[src/rtl/ebus_diag_reader_if.sv]
// Request/response handshake plus EBUS diagnostic bus of the EDP diagnostic reader.
// Optional rspParity exists only when EBUS_DIAG_PARITY_EN is defined.
interface ebus_diag_reader_if;
    logic        reqValid;
    logic        reqReady;
    logic [0:2]  reqSel;
    logic        reqScan;
    logic        rspValid;
    logic        rspReady;
    logic [0:2]  rspSel;
    logic [0:35] rspData;
    logic        rspTimeout;
    logic        rspLast;
    logic [0:8]  DIAG_FUNC;
    logic        diagReadFunc12X;
    logic [0:35] EBUS;
    logic        EDPdrivingEBUS;
`ifdef EBUS_DIAG_PARITY_EN
    logic        rspParity;
`endif

    // master: requester/EDP side; slave: the reader itself
    modport master (
        output reqValid, reqSel, reqScan, rspReady, EBUS, EDPdrivingEBUS,
        input  reqReady, rspValid, rspSel, rspData, rspTimeout, rspLast,
`ifdef EBUS_DIAG_PARITY_EN
        input  rspParity,
`endif
        input  DIAG_FUNC, diagReadFunc12X
    );

    modport slave (
        input  reqValid, reqSel, reqScan, rspReady, EBUS, EDPdrivingEBUS,
        output reqReady, rspValid, rspSel, rspData, rspTimeout, rspLast,
`ifdef EBUS_DIAG_PARITY_EN
        output rspParity,
`endif
        output DIAG_FUNC, diagReadFunc12X
    );
endinterface

[src/rtl/ebus_diag_reader.sv]
// EBUS-side initiator for EDP diagnostic reads, single group or full 8-group scan.
// Optional macro EBUS_DIAG_PARITY_EN adds rspParity and a stability assertion on rspData.
module ebus_diag_reader #(
    parameter int SETTLE_CYCLES = 2,
    parameter int TIMEOUT       = 15
) (
    input  logic              eboxClk,
    input  logic              eboxReset,
    ebus_diag_reader_if.slave bus,
    output logic [1:0]        dbg_state
);
    // Handshakes: a transfer happens on a rising edge where valid & ready are both 1;
    // valid and its payload hold stable until that edge, ready never depends on valid.
    typedef enum logic [1:0] {
        IDLE    = 2'd0,
        DRIVE   = 2'd1,
        CAPTURE = 2'd2,
        RESP    = 2'd3
    } state_t;

    localparam logic [2:0] SETTLE_MAX = 3'(SETTLE_CYCLES);
    localparam logic [5:0] WAIT_MAX   = 6'(TIMEOUT);
    localparam logic [3:0] READ_OP    = 4'b0101;

    state_t      state_q, state_d;
    logic [2:0]  sel_q, sel_d;
    logic        scan_q, scan_d;
    logic [2:0]  settle_q, settle_d;
    logic [5:0]  wait_q, wait_d;
    logic        req_ready_q, req_ready_d;
    logic        rsp_valid_q, rsp_valid_d;
    logic [2:0]  rsp_sel_q, rsp_sel_d;
    logic [0:35] rsp_data_q, rsp_data_d;
    logic        rsp_timeout_q, rsp_timeout_d;
    logic        rsp_last_q, rsp_last_d;
    logic [0:8]  diag_func_q, diag_func_d;
    logic        diag_read_q, diag_read_d;
`ifdef EBUS_DIAG_PARITY_EN
    logic        rsp_parity_q, rsp_parity_d;
`endif

    always_comb begin
        state_d       = state_q;
        sel_d         = sel_q;
        scan_d        = scan_q;
        settle_d      = settle_q;
        wait_d        = wait_q;
        req_ready_d   = req_ready_q;
        rsp_valid_d   = rsp_valid_q;
        rsp_sel_d     = rsp_sel_q;
        rsp_data_d    = rsp_data_q;
        rsp_timeout_d = rsp_timeout_q;
        rsp_last_d    = rsp_last_q;
        diag_func_d   = diag_func_q;
        diag_read_d   = diag_read_q;
        case (state_q)
            IDLE: begin
                if (bus.reqValid && req_ready_q) begin
                    sel_d       = bus.reqScan ? 3'd0 : bus.reqSel;
                    scan_d      = bus.reqScan;
                    settle_d    = 3'd0;
                    wait_d      = 6'd0;
                    req_ready_d = 1'b0;
                    diag_func_d = {READ_OP, sel_d, 2'b00};
                    diag_read_d = 1'b1;
                    state_d     = DRIVE;
                end
            end
            DRIVE: begin
                if (settle_q == SETTLE_MAX) begin
                    state_d = CAPTURE;
                end else if (wait_q == WAIT_MAX) begin
                    diag_func_d   = '0;
                    diag_read_d   = 1'b0;
                    rsp_valid_d   = 1'b1;
                    rsp_sel_d     = sel_q;
                    rsp_data_d    = '0;
                    rsp_timeout_d = 1'b1;
                    rsp_last_d    = !scan_q || (sel_q == 3'd7);
                    state_d       = RESP;
                end else begin
                    // only an unbroken run of EDP acknowledges counts towards settling
                    settle_d = bus.EDPdrivingEBUS ? settle_q + 3'd1 : 3'd0;
                    wait_d   = wait_q + 6'd1;
                end
            end
            CAPTURE: begin
                diag_func_d   = '0;
                diag_read_d   = 1'b0;
                rsp_valid_d   = 1'b1;
                rsp_sel_d     = sel_q;
                rsp_data_d    = bus.EBUS;
                rsp_timeout_d = 1'b0;
                rsp_last_d    = !scan_q || (sel_q == 3'd7);
                state_d       = RESP;
            end
            RESP: begin
                if (bus.rspReady) begin
                    rsp_valid_d = 1'b0;
                    if (scan_q && (sel_q != 3'd7)) begin
                        sel_d       = sel_q + 3'd1;
                        settle_d    = 3'd0;
                        wait_d      = 6'd0;
                        diag_func_d = {READ_OP, sel_d, 2'b00};
                        diag_read_d = 1'b1;
                        state_d     = DRIVE;
                    end else begin
                        req_ready_d = 1'b1;
                        state_d     = IDLE;
                    end
                end
            end
            default: state_d = IDLE;
        endcase
`ifdef EBUS_DIAG_PARITY_EN
        rsp_parity_d = ~^rsp_data_d;
`endif
    end

    always_ff @(posedge eboxClk) begin
        if (eboxReset) begin
            state_q       <= IDLE;
            sel_q         <= 3'd0;
            scan_q        <= 1'b0;
            settle_q      <= 3'd0;
            wait_q        <= 6'd0;
            req_ready_q   <= 1'b1;
            rsp_valid_q   <= 1'b0;
            rsp_sel_q     <= 3'd0;
            rsp_data_q    <= '0;
            rsp_timeout_q <= 1'b0;
            rsp_last_q    <= 1'b0;
            diag_func_q   <= '0;
            diag_read_q   <= 1'b0;
`ifdef EBUS_DIAG_PARITY_EN
            rsp_parity_q  <= 1'b1;
`endif
        end else begin
            state_q       <= state_d;
            sel_q         <= sel_d;
            scan_q        <= scan_d;
            settle_q      <= settle_d;
            wait_q        <= wait_d;
            req_ready_q   <= req_ready_d;
            rsp_valid_q   <= rsp_valid_d;
            rsp_sel_q     <= rsp_sel_d;
            rsp_data_q    <= rsp_data_d;
            rsp_timeout_q <= rsp_timeout_d;
            rsp_last_q    <= rsp_last_d;
            diag_func_q   <= diag_func_d;
            diag_read_q   <= diag_read_d;
`ifdef EBUS_DIAG_PARITY_EN
            rsp_parity_q  <= rsp_parity_d;
`endif
        end
    end

`ifdef EBUS_DIAG_PARITY_EN
    assign bus.rspParity = rsp_parity_q;

    a_rsp_data_stable: assert property (@(posedge eboxClk) disable iff (eboxReset)
        (rsp_valid_q && !bus.rspReady) |=> $stable(rsp_data_q));
`endif

    assign bus.reqReady        = req_ready_q;
    assign bus.rspValid        = rsp_valid_q;
    assign bus.rspSel          = rsp_sel_q;
    assign bus.rspData         = rsp_data_q;
    assign bus.rspTimeout      = rsp_timeout_q;
    assign bus.rspLast         = rsp_last_q;
    assign bus.DIAG_FUNC       = diag_func_q;
    assign bus.diagReadFunc12X = diag_read_q;
    assign dbg_state           = state_q;
endmodule

[src/flat_wrapper.sv]
// flat-port wrapper written by rule: the top's interface ports become plain ports
module ebus_diag_reader_flat 
#(
    parameter int SETTLE_CYCLES = 2,
    parameter int TIMEOUT       = 15
)
  (eboxClk, eboxReset, dbg_state, bus_reqValid, bus_reqSel, bus_reqScan, bus_rspReady, bus_EBUS, bus_EDPdrivingEBUS, bus_reqReady, bus_rspValid, bus_rspSel, bus_rspData, bus_rspTimeout, bus_rspLast, bus_DIAG_FUNC, bus_diagReadFunc12X);
  ebus_diag_reader_if bus_i ();
  input  logic eboxClk;
  input  logic eboxReset;
  output logic [1:0] dbg_state;
  input wire logic [$bits(bus_i.reqValid)-1:0] bus_reqValid;
  input wire logic [$bits(bus_i.reqSel)-1:0] bus_reqSel;
  input wire logic [$bits(bus_i.reqScan)-1:0] bus_reqScan;
  input wire logic [$bits(bus_i.rspReady)-1:0] bus_rspReady;
  input wire logic [$bits(bus_i.EBUS)-1:0] bus_EBUS;
  input wire logic [$bits(bus_i.EDPdrivingEBUS)-1:0] bus_EDPdrivingEBUS;
  output wire logic [$bits(bus_i.reqReady)-1:0] bus_reqReady;
  output wire logic [$bits(bus_i.rspValid)-1:0] bus_rspValid;
  output wire logic [$bits(bus_i.rspSel)-1:0] bus_rspSel;
  output wire logic [$bits(bus_i.rspData)-1:0] bus_rspData;
  output wire logic [$bits(bus_i.rspTimeout)-1:0] bus_rspTimeout;
  output wire logic [$bits(bus_i.rspLast)-1:0] bus_rspLast;
  output wire logic [$bits(bus_i.DIAG_FUNC)-1:0] bus_DIAG_FUNC;
  output wire logic [$bits(bus_i.diagReadFunc12X)-1:0] bus_diagReadFunc12X;
  assign bus_i.reqValid = bus_reqValid;
  assign bus_i.reqSel = bus_reqSel;
  assign bus_i.reqScan = bus_reqScan;
  assign bus_i.rspReady = bus_rspReady;
  assign bus_i.EBUS = bus_EBUS;
  assign bus_i.EDPdrivingEBUS = bus_EDPdrivingEBUS;
  assign bus_reqReady = bus_i.reqReady;
  assign bus_rspValid = bus_i.rspValid;
  assign bus_rspSel = bus_i.rspSel;
  assign bus_rspData = bus_i.rspData;
  assign bus_rspTimeout = bus_i.rspTimeout;
  assign bus_rspLast = bus_i.rspLast;
  assign bus_DIAG_FUNC = bus_i.DIAG_FUNC;
  assign bus_diagReadFunc12X = bus_i.diagReadFunc12X;
  ebus_diag_reader #(.SETTLE_CYCLES(SETTLE_CYCLES), .TIMEOUT(TIMEOUT)) u_core (.eboxClk(eboxClk), .eboxReset(eboxReset), .bus(bus_i), .dbg_state(dbg_state));
endmodule
[config.mk]
export PLATFORM = ihp-sg13g2
export DESIGN_NAME = ebus_diag_reader_flat
export DESIGN_NICKNAME = d
export VERILOG_FILES = /design/src/rtl/ebus_diag_reader_if.sv /design/src/rtl/ebus_diag_reader.sv /design/src/flat_wrapper.sv
export SDC_FILE = /design/constraint.sdc
export NUM_CORES = 1
export LEC_CHECK = 0
export BUFFER_PORTS_ARGS = -buffer_cell sg13g2_buf_2
export CAP_MARGIN = 20
export CORE_MARGIN = 25
export CORE_UTILIZATION = 52
export CTS_CLUSTER_DIAMETER = 120
export CTS_CLUSTER_SIZE = 6
export DETAILED_ROUTE_END_ITERATION = 6
export PLACE_DENSITY = 0.93
export RECOVER_POWER = 25
export SLEW_MARGIN = 20
export SYNTH_ARGS = -nofsm -noshare
export SYNTH_HDL_FRONTEND = slang
export SYNTH_SLANG_ARGS = --single-unit
[constraint.sdc]
create_clock -name eboxClk -period 1.5 [get_ports eboxClk]
set_input_delay 0.45 -clock eboxClk [delete_from_list [all_inputs] [get_ports eboxClk]]
set_output_delay 0.45 -clock eboxClk [all_outputs]
set_load 0.1 [all_outputs]
## After elaboration in Yosys (flattened, before gate mapping)

Cells that the tools add are included.

- Bits in registers: 68
- Input port bits: 45
- Output and inout bits: 55
- Word-level logic and storage cells: 102

- $add $sub $neg: 3
- Equal/unequal tests: 15
- Mux-type cells: 54
- Reduce and logical (&&, ||, !) cells: 17

Operators by type and width:

| cell | count |
|---|---|
| 36-bit 2-to-1 mux | 2 |
| 36-bit one-hot mux with 2 select lines | 1 |
| 9-bit 2-to-1 mux | 5 |
| 3-bit 2-to-1 mux | 12 |
| 9-bit one-hot mux with 4 select lines | 1 |
| 6-bit 2-to-1 mux | 5 |
| 6-bit one-hot mux with 3 select lines | 1 |
| 1-bit 2-to-1 mux | 14 |
| 3-bit one-hot mux with 2 select lines | 2 |
| 4-bit AND reduction | 3 |
| 3-bit one-hot mux with 3 select lines | 1 |
| 2-bit 2-to-1 mux | 4 |
| 2-bit != test, second input constant | 4 |
| 2-bit one-hot mux with 4 select lines | 1 |
| 3-bit by 1-bit adder with 3-bit output, second input constant | 2 |
| 6-bit by 1-bit adder with 6-bit output, second input constant | 1 |
| 6-bit by 4-bit == test with 1-bit output, second input constant | 1 |
| 2-bit by 1-bit != test with 1-bit output, second input constant | 3 |
| 1-bit one-hot mux with 2 select lines | 3 |
| 3-bit AND reduction | 2 |
| 6-bit AND reduction | 1 |
| 3-bit nonzero test | 2 |
| 5-bit AND reduction | 1 |
| 2-bit == test, second input constant | 2 |
| 13 further kinds | 15 |

## Longest topological paths before layout

Gate-level depths: netlist of run 1.

- Word-level depth: 5
- Mapped depth: 7
- Depth with buffers taken out: 5

## Least setup slack after synthesis of run 1

No wires, ideal clock.

- Path type: reg2reg
- From: reg u_core.state_q[0] (netlist: u_core.dbg_state[0])
- To: reg u_core.wait_q[2]
- Setup time: 126 ps
- Arrival: 1368 ps
- Data required time: 1374 ps
- Slack: 6 ps
- Cell stages (with the launch flop): 7
- Buffers on the path: 1
- Clock period less this slack: 1494 ps
- Cell sequence: dfrbpq_1 > buf_2 > nor2b_1 > o21ai_1 > o21ai_1 > mux2_1 > a21oi_1

- Cells in the longest elaborated chain, start to end: 3
- Elaborated cells between the ends (all ways): 11
- Those cells by class: 7 x eq/ne; 1 x mux; 3 x reduce/logical

Ends and longest elaborated chain:

| element | line | text |
|---|---|---|
| from (decl) | ebus_diag_reader.sv:25 | `state_t state_q, state_d;` |
| from (signal assigned) | ebus_diag_reader.sv:139 | `state_q <= state_d;` |
| 2-bit by 1-bit == test with 1-bit output, or another cell as far along | ebus_diag_reader.sv:56 | `case (state_q)` |
| 2-bit != test (no line), or another cell as far along | - |  |
| 6-bit AND reduction (no line) | - |  |
| to (signal assigned) | ebus_diag_reader.sv:143 | `wait_q <= wait_d;` |
| to (decl) | ebus_diag_reader.sv:29 | `logic [5:0] wait_q, wait_d;` |

Several ways; a longest one is shown, not always the timed one.
A chain may end at the register's enable or synchronous reset.

## Final worst setup path of run 1

- From: reg u_core.state_q[0] (netlist: u_core.dbg_state[0])
- To: out dbg_state[0]

RTL lines:

| element | line | text |
|---|---|---|
| to (decl) | flat_wrapper.sv:11 | `output logic [1:0] dbg_state;` |

No word-level cell between the ends.

==> flow_metrics.py, run 1 <==
metrics = {
    "sta": {
        "maxSlewHeadroom_pct": 82.2,
        "fin_crit_ps": 1420,
        "clock_skew_ps": 5.18,
        "setup_violations": 0,
        "slew_violations": 0,
        "finalSetupTns_ps": 0,
        "hold_viol": 0,
        "fin_ws_ps": 77.3,
        "worstMarginPinSlew_ps": 447,
        "drv_fanout": 1,
        "max_freq_mhz": 703,
        "layout_worst_path_cycle_share_pct": 94.8,
        "rsz0062_at_grt": "false",
    },
    "detailed_routing": {
        "drc": 0,
        "ant_nets": 0,
        "routed_via_density": 5.33,
        "routed_wl_um": 12200,
        "wl_per_cell_um": 25.0,
        "drtIter0Drc": 185,
        "vias": 2594,
        "drt_first_pass_iters": 4,
    },
    "power_and_ir_drop": {
        "switching_power_uw": 679,
        "p_int_uw": 3170,
        "pwr_density_cell_mw_per_mm2": 533,
        "comb_power_share_pct": 7.9,
        "p_clk_share_pct": 32.6,
        "seqPwrFrac_pct": 59.5,
        "irDropWorstVdd_mv": 7.09,
        "swShare_pct": 17.7,
        "cellLeakagePower_uw": 0.220,
    },
    "place": {
        "dp_slack_ps": 91.5,
        "routabilityCongestion": 0.562,
        "port-buffer-count": 95,
        "place_hpwl_um": 10100,
    },
    "yosys": {
        "synth_comb_area_leader": "simple AND/OR/NAND/NOR gates",
        "syn_area_mm2": 0.00543,
        "syn_area_per_cell_um2": 17.9,
        "yosysWarnings": 1,
        "synth_compound_area_share_pct": 16.2,
        "synth_common_cells": "62 x dfrbpq_1, 40 x a21o_1, 40 x and2_1",
        "synth-seq-cells": 62,
        "synth_area_leaders": "dfrbpq_1 56%, a21o_1 9.3%, and2_1 6.7%",
        "syn_inst": 303,
        "yosysSeqAreaShare_pct": 55.9,
        "yosys.area.top_type": "dfrbpq_1",
        "ys.flop_type": "dfrbpq_1",
        "yosys.area_share.simple_pct": 19.8,
        "synth_cell_types": 29,
        "synth_xor_xnor_area_share_pct": 0.534,
        "synth_most_common_cell": "dfrbpq_1",
        "synth_top_area_share_pct": 55.9,
        "synth_mux_area_share_pct": 3.01,
    },
    "grt": {
        "overflow": 0,
        "grt_pass1_vias": 2721,
        "grt_pass1_wl_um": 18600,
        "antenna_found_initial": 0,
        "grt_max_degree": 17,
        "grt.total_usage_pct": 7.20,
    },
    "worst_setup_path": {
        "crit_arrival_ps": 970,
        "reg2reg_to": "u_core.bus.rspData[34]",
        "cp-start-kind": "flop",
        "crit_path_end_kind": "primary output",
        "regToRegSetupSlack_ps": 110,
        "crit_fanout": 8,
        "worst_ep_required_time_ps": 1050,
        "critical_path_class": "reg2out",
        "rr_worst_depth": 7,
        "r2r-start": "u_core.wait_q[1]",
    },
    "cts": {
        "cts_buffers": 17,
        "cts_tree": "done",
        "htree_levels": 4,
        "cts_max_path_buffers": 2,
        "clockRootBuffer": "buf_4",
        "cts_sinks": 62,
        "cts.clk_slew.worst_paths_ps": 30,
        "clk_latency_ps": 330,
    },
    "layout": {
        "layout-drive-gt1-share_pct": 20.3,
        "fin_nets": 532,
        "area_delta_synth_final_pct": 32.8,
        "diodes": 0,
    },
    "die": {
        "start_util_pct": 54.3,
        "dieArea_mm2": 0.0232,
        "dieWidth_um": 152,
        "die_height_um": 152,
        "core_mm2": 0.0100,
        "num_rows": 26,
        "io_pins": 100,
        "tap_cells": 0,
    },
    "outcome": {
        "status": "finished, violations left",
        "violations": "max-fanout violations",
    },
    "worst_hold_path": {
        "min_path_cells": 1,
        "hold_end": "u_core.bus.rspData[33]",
        "holdCritStartpoint": "u_core.bus.rspData[33]",
        "hold_class": "reg2reg",
    },
    "job": {
        "cap_violations": 0,
    },
}
-- timing repair --
action                                 4_1_cts  5_1_grt
setup buffers                                0        4
pin swaps                                    0        4
setup endpoints to repair                    1        9
endpoints found under the hold margin        0        0
gates resized for setup                      2        3
hold buffers                                 0        0
-- routing by layer --
metal | vias up | GRT usage, % | wire length [µm]
Metal3 | 60 | 10.6 | 4940
Metal2 | 1160 | 18.8 | 6900
Metal4 | 0 | 0.386 | 330
Metal5 | - | 0 | 0
Metal1 | 1374 | - | -
-- sequential cells by signal (all words and copies together), names as in the netlist --
signal	count
u_core.bus.rspValid	1
u_core.bus.rspTimeout	1
u_core.bus.rspSel	3
u_core.bus.DIAG_FUNC	3
u_core.scan_q	1
u_core.settle_q	3
u_core.sel_q	3
u_core.wait_q	6
u_core.bus.rspData	36
u_core.dbg_state	2
u_core.bus.reqReady	1
u_core.bus.diagReadFunc12X	1
u_core.bus.rspLast	1
-- worst max-delay path by stage --
stage / slack [ps] / from / to / cells past startpoint
finish: 80 / u_core.dbg_state[0] / dbg_state[0] / 2
global route: 10 / u_core.dbg_state[0] / dbg_state[0] / 2
CTS: 60 / u_core.dbg_state[1] / dbg_state[1] / 3
detailed placement: 90 / u_core.wait_q[0] / u_core.bus.rspData[19] / 7
global placement: 170 / bus_rspReady / u_core.sel_q[0] / 7
floorplan: 6 / u_core.dbg_state[0] / u_core.wait_q[2] / 6
-- cells in the final DEF, fill, tap and decap left out, drive strengths merged, types with 2 or more instances in the layout --
master  count
a21oi      20
nand3b      3
nor3        6
nand3       6
buf       140
nand2b      5
nand2      11
o21ai      16
nor2       19
mux2        9
and2       40
a22oi       3
a21o       40
nor4        2
tiehi      62
dfrbpq     62
tielo       4
inv        10
nand4       2
nor2b      21
-- metrics by stage --
stage | area (µm²) | utilization (%) | power (µW) | std cells | hold WS, ps
4_1_cts | 7220 | 72.2 | 3860 | 483 | 309
5_1_grt | 7210 | 72.1 | 3970 | 487 | 321
2_1_floorplan | 5900 | - | 2520 | 367 | 281
3_3_place_gp | 6800 | 68.0 | 2600 | 463 | 292
6_report | 7210 | 72.1 | 3850 | 487 | 308
3_5_place_dp | 6810 | 68.1 | 2610 | 464 | 301
-- cell families after synthesis --
| logic type | count (synthesis) |
|---|---|
| buf+inv | 30 |
| flops | 62 |
| mux | 9 |
| compound gates | 80 |
| simple gates | 118 |
| xor+xnor | 2 |
| other cells | 2 |
-- cell type report --
| cell class | instances | area (µm²) |
|---|---|---|
| repair buffers | 123 | 1100 |
| tie cells | 66 | 479 |
| fillers | 457 | 2790 |
| clock inverters | 2 | 10.9 |
| flip-flops and latches | 62 | 3040 |
| multi-input cells | 209 | 2150 |
| inverters | 8 | 43.5 |
| clock buffers | 17 | 392 |
-- worst max-delay path: stages, from the launching register on --
cell	delay, ps
dfrbpq_1	280
buf_1	140
buf_2	230
-- power by group through the flow --
stage | logic (µW) | clock network, µW | registers (µW)
after floorplan | 169 | 0 | 2350
after global placement | 291 | 0 | 2310
after detailed placement | 298 | 0 | 2310
after CTS | 299 | 1270 | 2290
after global routing | 334 | 1350 | 2290
final | 305 | 1250 | 2290
No activity file was read; power rests on OpenSTA's default activity.
==> run 2: changes to the inputs <==
--- a/config.mk
+++ b/config.mk
@@ -5,14 +5,15 @@
 export SDC_FILE = /design/constraint.sdc
 export NUM_CORES = 1
 export LEC_CHECK = 0
-export BUFFER_PORTS_ARGS = -buffer_cell sg13g2_buf_2
+export BUFFER_PORTS_ARGS = -buffer_cell sg13g2_buf_4
 export CAP_MARGIN = 20
+export CORE_ASPECT_RATIO = 0.8
 export CORE_MARGIN = 25
-export CORE_UTILIZATION = 52
+export CORE_UTILIZATION = 45
 export CTS_CLUSTER_DIAMETER = 120
 export CTS_CLUSTER_SIZE = 6
 export DETAILED_ROUTE_END_ITERATION = 6
-export PLACE_DENSITY = 0.93
+export PLACE_DENSITY = 0.83
 export RECOVER_POWER = 25
 export SLEW_MARGIN = 20
 export SYNTH_ARGS = -nofsm -noshare
==> flow_metrics.py, run 2 (synthesis results as in run 1) <==
metrics = {
    "layout": {
        "fin_area_mm2": 0.00753,
        "multi_input_area_mm2": 0.00215,
        "largest_reg_flops": 36,
        "fin_nets": 533,
        "fillers": 592,
        "diodes": 0,
        "layout-drive-gt1-share_pct": 19.3,
        "fin_cells": 488,
        "area_delta_synth_final_pct": 38.6,
        "layout_common_cells": "71 x buf_4, 62 x dfrbpq_1, 62 x tiehi, 50 x buf_1",
        "final_common_cell": "buf_4",
        "seq_area_mm2": 0.00304,
    },
    "die": {
        "dieWidth_um": 173,
        "dieArea_mm2": 0.0256,
        "tap_cells": 0,
        "io_pins": 100,
        "num_rows": 25,
        "start_util_pct": 47.0,
        "die_height_um": 148,
        "core_mm2": 0.0116,
    },
    "worst_setup_path": {
        "crit_path_end_kind": "flop",
        "critical_path_class": "reg2reg",
        "r2r-start": "u_core.wait_q[0]",
        "cp-start-kind": "flop",
        "crit_arrival_ps": 1640,
        "crit_fanout": 8,
        "worst_ep_required_time_ps": 1700,
        "worstSetupStartpoint": "u_core.wait_q[0]",
        "rr_worst_depth": 7,
    },
    "place": {
        "port-buffer-count": 95,
        "routabilityCongestion": 0.524,
        "place_area_mm2": 0.00727,
        "place_hpwl_um": 9710,
        "placedCellCount": 465,
    },
    "detailed_routing": {
        "routed_via_density": 5.14,
        "wl_per_cell_um": 24.0,
        "drc": 0,
        "drtIter0Drc": 176,
        "ant_nets": 0,
        "vias": 2507,
        "routed_wl_um": 11700,
        "drt_first_pass_iters": 4,
    },
    "sta": {
        "max_freq_mhz": 693,
        "fin_worst_hold_slack_ps": 278,
        "fin_crit_ps": 1440,
        "clock_skew_ps": 2.70,
        "drv_fanout": 1,
        "maxSlewHeadroom_pct": 82.3,
        "slew_violations": 0,
        "worstMarginPinSlew_ps": 443,
        "setup_violations": 0,
        "layout_worst_path_cycle_share_pct": 96.3,
        "hold_viol": 0,
    },
    "power_and_ir_drop": {
        "irDropWorstVdd_mv": 8.79,
        "finalPower_uw": 3870,
        "cellLeakagePower_uw": 0.299,
        "pwr_density_cell_mw_per_mm2": 514,
    },
    "cts": {
        "cts_tree": "done",
        "cts_sinks": 62,
        "clk_latency_ps": 330,
        "cts_max_path_buffers": 2,
        "htree_levels": 4,
        "clockRootBuffer": "buf_4",
        "cts.clk_slew.worst_paths_ps": 30,
        "cts_buffers": 17,
        "postCtsHoldBufs": 0,
    },
    "grt": {
        "grt_pass1_wl_um": 17700,
        "grt_max_degree": 17,
        "antenna_found_initial": 0,
        "overflow": 0,
        "grt_pass1_vias": 2643,
        "grt.total_usage_pct": 6.21,
    },
    "outcome": {
        "status": "finished, violations left",
        "violations": "max-fanout violations",
    },
    "worst_hold_path": {
        "holdCritStartpoint": "eboxReset",
        "hold_class": "in2reg",
        "min_path_cells": 2,
    },
    "job": {
        "cap_violations": 0,
    },
}
run 2: final timing paths:
| path | slack (ps) | to |
|---|---|---|
| worst min-delay path | 280 | u_core.sel_q[2] |
| worst max register to register | 60 | u_core.settle_q[2] |
| worst max-delay path | 60 | u_core.settle_q[2] |
| worst min register to register | 310 | u_core.bus.rspData[15] |
run 2: where the power goes:
group          internal [µW]  switching [µW]
sequential              2270            19.1
clock                    805             448
combinational            126             205
total                   3200             672
run 2: what timing repair did:
item                                    4_1_cts  5_1_grt
setup buffers                                 0        4
gates resized for setup                       0        3
endpoints found under the setup margin        0       23
run 2: worst max-delay path, cell delays in order (launching register included):
cell and delay (ps):
dfrbpq_1 240, nand3_1 150, or4_1 280, buf_1 90, a221oi_1 160, buf_1 200
o21ai_1 100, a21oi_1 80
run 2: layout make-up:
type	count	area share, %
clock buffers	17	5.20
clock inverters	2	0.145
inverters	8	0.578
multi-input cells	209	28.6
flip-flops and latches	62	40.3
tie cells	66	6.36
repair buffers	124	18.8
run 2: per-stage QoR:
stage	utilization (%)	setup slack [ps]	TNS, ps
finish	65.1	56.0	0
global placement	62.8	123	0
floorplan	-	5.89	0
detailed placement	62.9	74.3	0
global route	65.1	-7.13	-13.3
CTS	66.4	61.7	0
run 2: per-layer routing:
layer | routed length [µm] | vias up | GRT usage [%]
Metal3 | 4700 | 36 | 8.91
Metal2 | 6840 | 1093 | 17.0
Metal4 | 134 | 2 | 0
Metal5 | 11 | - | 0
Metal1 | - | 1376 | -
==> run 3: changes to the inputs <==
--- a/config.mk
+++ b/config.mk
@@ -10,7 +10,7 @@
 export CORE_ASPECT_RATIO = 0.8
 export CORE_MARGIN = 25
 export CORE_UTILIZATION = 45
-export CTS_CLUSTER_DIAMETER = 120
+export CTS_CLUSTER_DIAMETER = 200
 export CTS_CLUSTER_SIZE = 6
 export DETAILED_ROUTE_END_ITERATION = 6
 export PLACE_DENSITY = 0.83
==> constraint.sdc (replaced) <==
create_clock -name eboxClk -period 1.6 [get_ports eboxClk]
set_input_delay 0.48 -clock eboxClk [delete_from_list [all_inputs] [get_ports eboxClk]]
set_output_delay 0.48 -clock eboxClk [all_outputs]
set_load 0.1 [all_outputs]
==> flow_metrics.py, run 3 (synthesis results as in run 1) <==
metrics = {
    "place": {
        "port-buffer-count": 95,
        "dp_slack_ps": 171,
        "place_hpwl_um": 9860,
        "routabilityCongestion": 0.523,
    },
    "layout": {
        "area_delta_synth_final_pct": 37.7,
        "layout-drive-gt1-share_pct": 19.4,
        "final_common_cell": "buf_4",
        "diodes": 0,
        "fin_util_pct": 64.7,
        "fin_nets": 525,
        "layout_common_cells": "71 x buf_4, 62 x dfrbpq_1, 62 x tiehi, 43 x buf_1",
        "largest_reg_flops": 36,
    },
    "worst_hold_path": {
        "holdCritStartpoint": "u_core.bus.rspValid",
        "hold_end": "u_core.bus.rspValid",
        "min_path_cells": 2,
        "hold_class": "reg2reg",
    },
    "detailed_routing": {
        "ant_nets": 0,
        "wl_per_cell_um": 24.9,
        "drt_first_pass_iters": 4,
        "vias": 2549,
        "drc": 0,
        "routed_wl_um": 11900,
        "routed_via_density": 5.31,
        "drtIter0Drc": 161,
    },
    "grt": {
        "grt_pass1_vias": 2694,
        "grt_pass1_wl_um": 18200,
        "overflow": 0,
        "grt.total_usage_pct": 6.31,
        "grt_max_degree": 17,
        "antenna_found_initial": 0,
    },
    "cts": {
        "htree_levels": 4,
        "cts_buffers": 17,
        "clockRootBuffer": "buf_4",
        "cts_max_path_buffers": 2,
        "cts_tree": "done",
        "clk_latency_ps": 320,
        "cts.clk_slew.worst_paths_ps": 30,
        "postCtsHoldBufs": 0,
        "cts_sinks": 62,
    },
    "die": {
        "io_pins": 100,
        "dieWidth_um": 173,
        "core_mm2": 0.0116,
        "start_util_pct": 47.0,
        "num_rows": 25,
        "tap_cells": 0,
        "die_height_um": 148,
        "dieArea_mm2": 0.0256,
    },
    "sta": {
        "drv_fanout": 1,
        "fin_crit_ps": 1500,
        "fin_ws_ps": 102,
        "max_freq_mhz": 668,
        "maxSlewHeadroom_pct": 82.1,
        "layout_worst_path_cycle_share_pct": 93.6,
        "fin_worst_hold_slack_ps": 303,
        "setup_violations": 0,
        "hold_viol": 0,
        "slew_violations": 0,
        "worstMarginPinSlew_ps": 449,
        "finalSetupTns_ps": 0,
        "clock_skew_ps": 5.63,
        "rsz0062_at_grt": "false",
    },
    "power_and_ir_drop": {
        "pwr_density_cell_mw_per_mm2": 485,
        "cellLeakagePower_uw": 0.311,
        "irDropWorstVdd_mv": 6.73,
    },
    "worst_setup_path": {
        "path_delay_family": "buffers and inverters",
        "r2r-start": "u_core.wait_q[0]",
        "reg2reg_to": "u_core.bus.rspData[23]",
        "path_buf_inv": 3,
        "worst-path-stages": 3,
        "cp-start-kind": "flop",
        "regToRegSetupSlack_ps": 170,
        "cp_cell_sequence": "buf_2 > buf_1 > buf_8",
        "rr_worst_depth": 7,
        "crit_arrival_ps": 1020,
        "crit_fanout": 7,
        "crit_path_end_kind": "primary output",
        "critical_path_class": "reg2out",
        "worstSetupStartpoint": "u_core.dbg_state[1]",
        "slowest_stage": "dfrbpq_1",
        "slowest_delay_ps": 240,
        "worst_ep_required_time_ps": 1120,
    },
    "job": {
        "cap_violations": 0,
    },
    "outcome": {
        "status": "finished, violations left",
        "violations": "max-fanout violations",
    },
}
[run 3: worst max-delay path by stage]
stage,endpoint,slack [ps]
after detailed placement,u_core.bus.rspData[23],170
after floorplan,u_core.wait_q[2],110
after CTS,dbg_state[1],20
final,dbg_state[1],100
after global routing,dbg_state[1],2
after global placement,u_core.wait_q[2],210
[run 3: where the power goes]
part	total, µW	internal (µW)	switching [µW]
Clock	1170	754	419
Sequential	2140	2130	17.9
Combinational	311	116	195
[run 3: area by class of cell]
cell class | instances | area [µm²]
Timing Repair Buffer | 116 | 1370
Inverter | 8 | 43.5
Clock inverter | 2 | 10.9
Sequential cell | 62 | 3040
Tie cell | 66 | 479
Clock buffer | 17 | 392
Fill cell | 559 | 4080
Multi-Input combinational cell | 209 | 2150
[run 3: routing by layer]
layer   part of all wire [%]  GRT usage [%]  routed length (µm)
Metal5                  0.13              0                  15
Metal4                   2.0              0                 243
Metal3                    41           9.65                4860
Metal2                    57           16.5                6830
[run 3: worst min-delay path, stage by stage, from the launching register on]
cell and delay, ps:
dfrbpq_1 180, nand2_1 40, a21oi_1 50
[run 3: stage by stage]
step,instance area (µm²),std cells,total power (µW)
CTS,7650,480,3650
finish,7480,480,3630
detailed placement,7240,461,2470
global route,7480,480,3750
global placement,7240,461,2470
floorplan,5900,367,2360
[run 3: what timing repair did]
action                                 in CTS  in global routing
setup buffers                               0                  0
gates resized for setup                     0                  2
setup endpoints to repair                   0                  1
endpoints found under the hold margin       0                  0
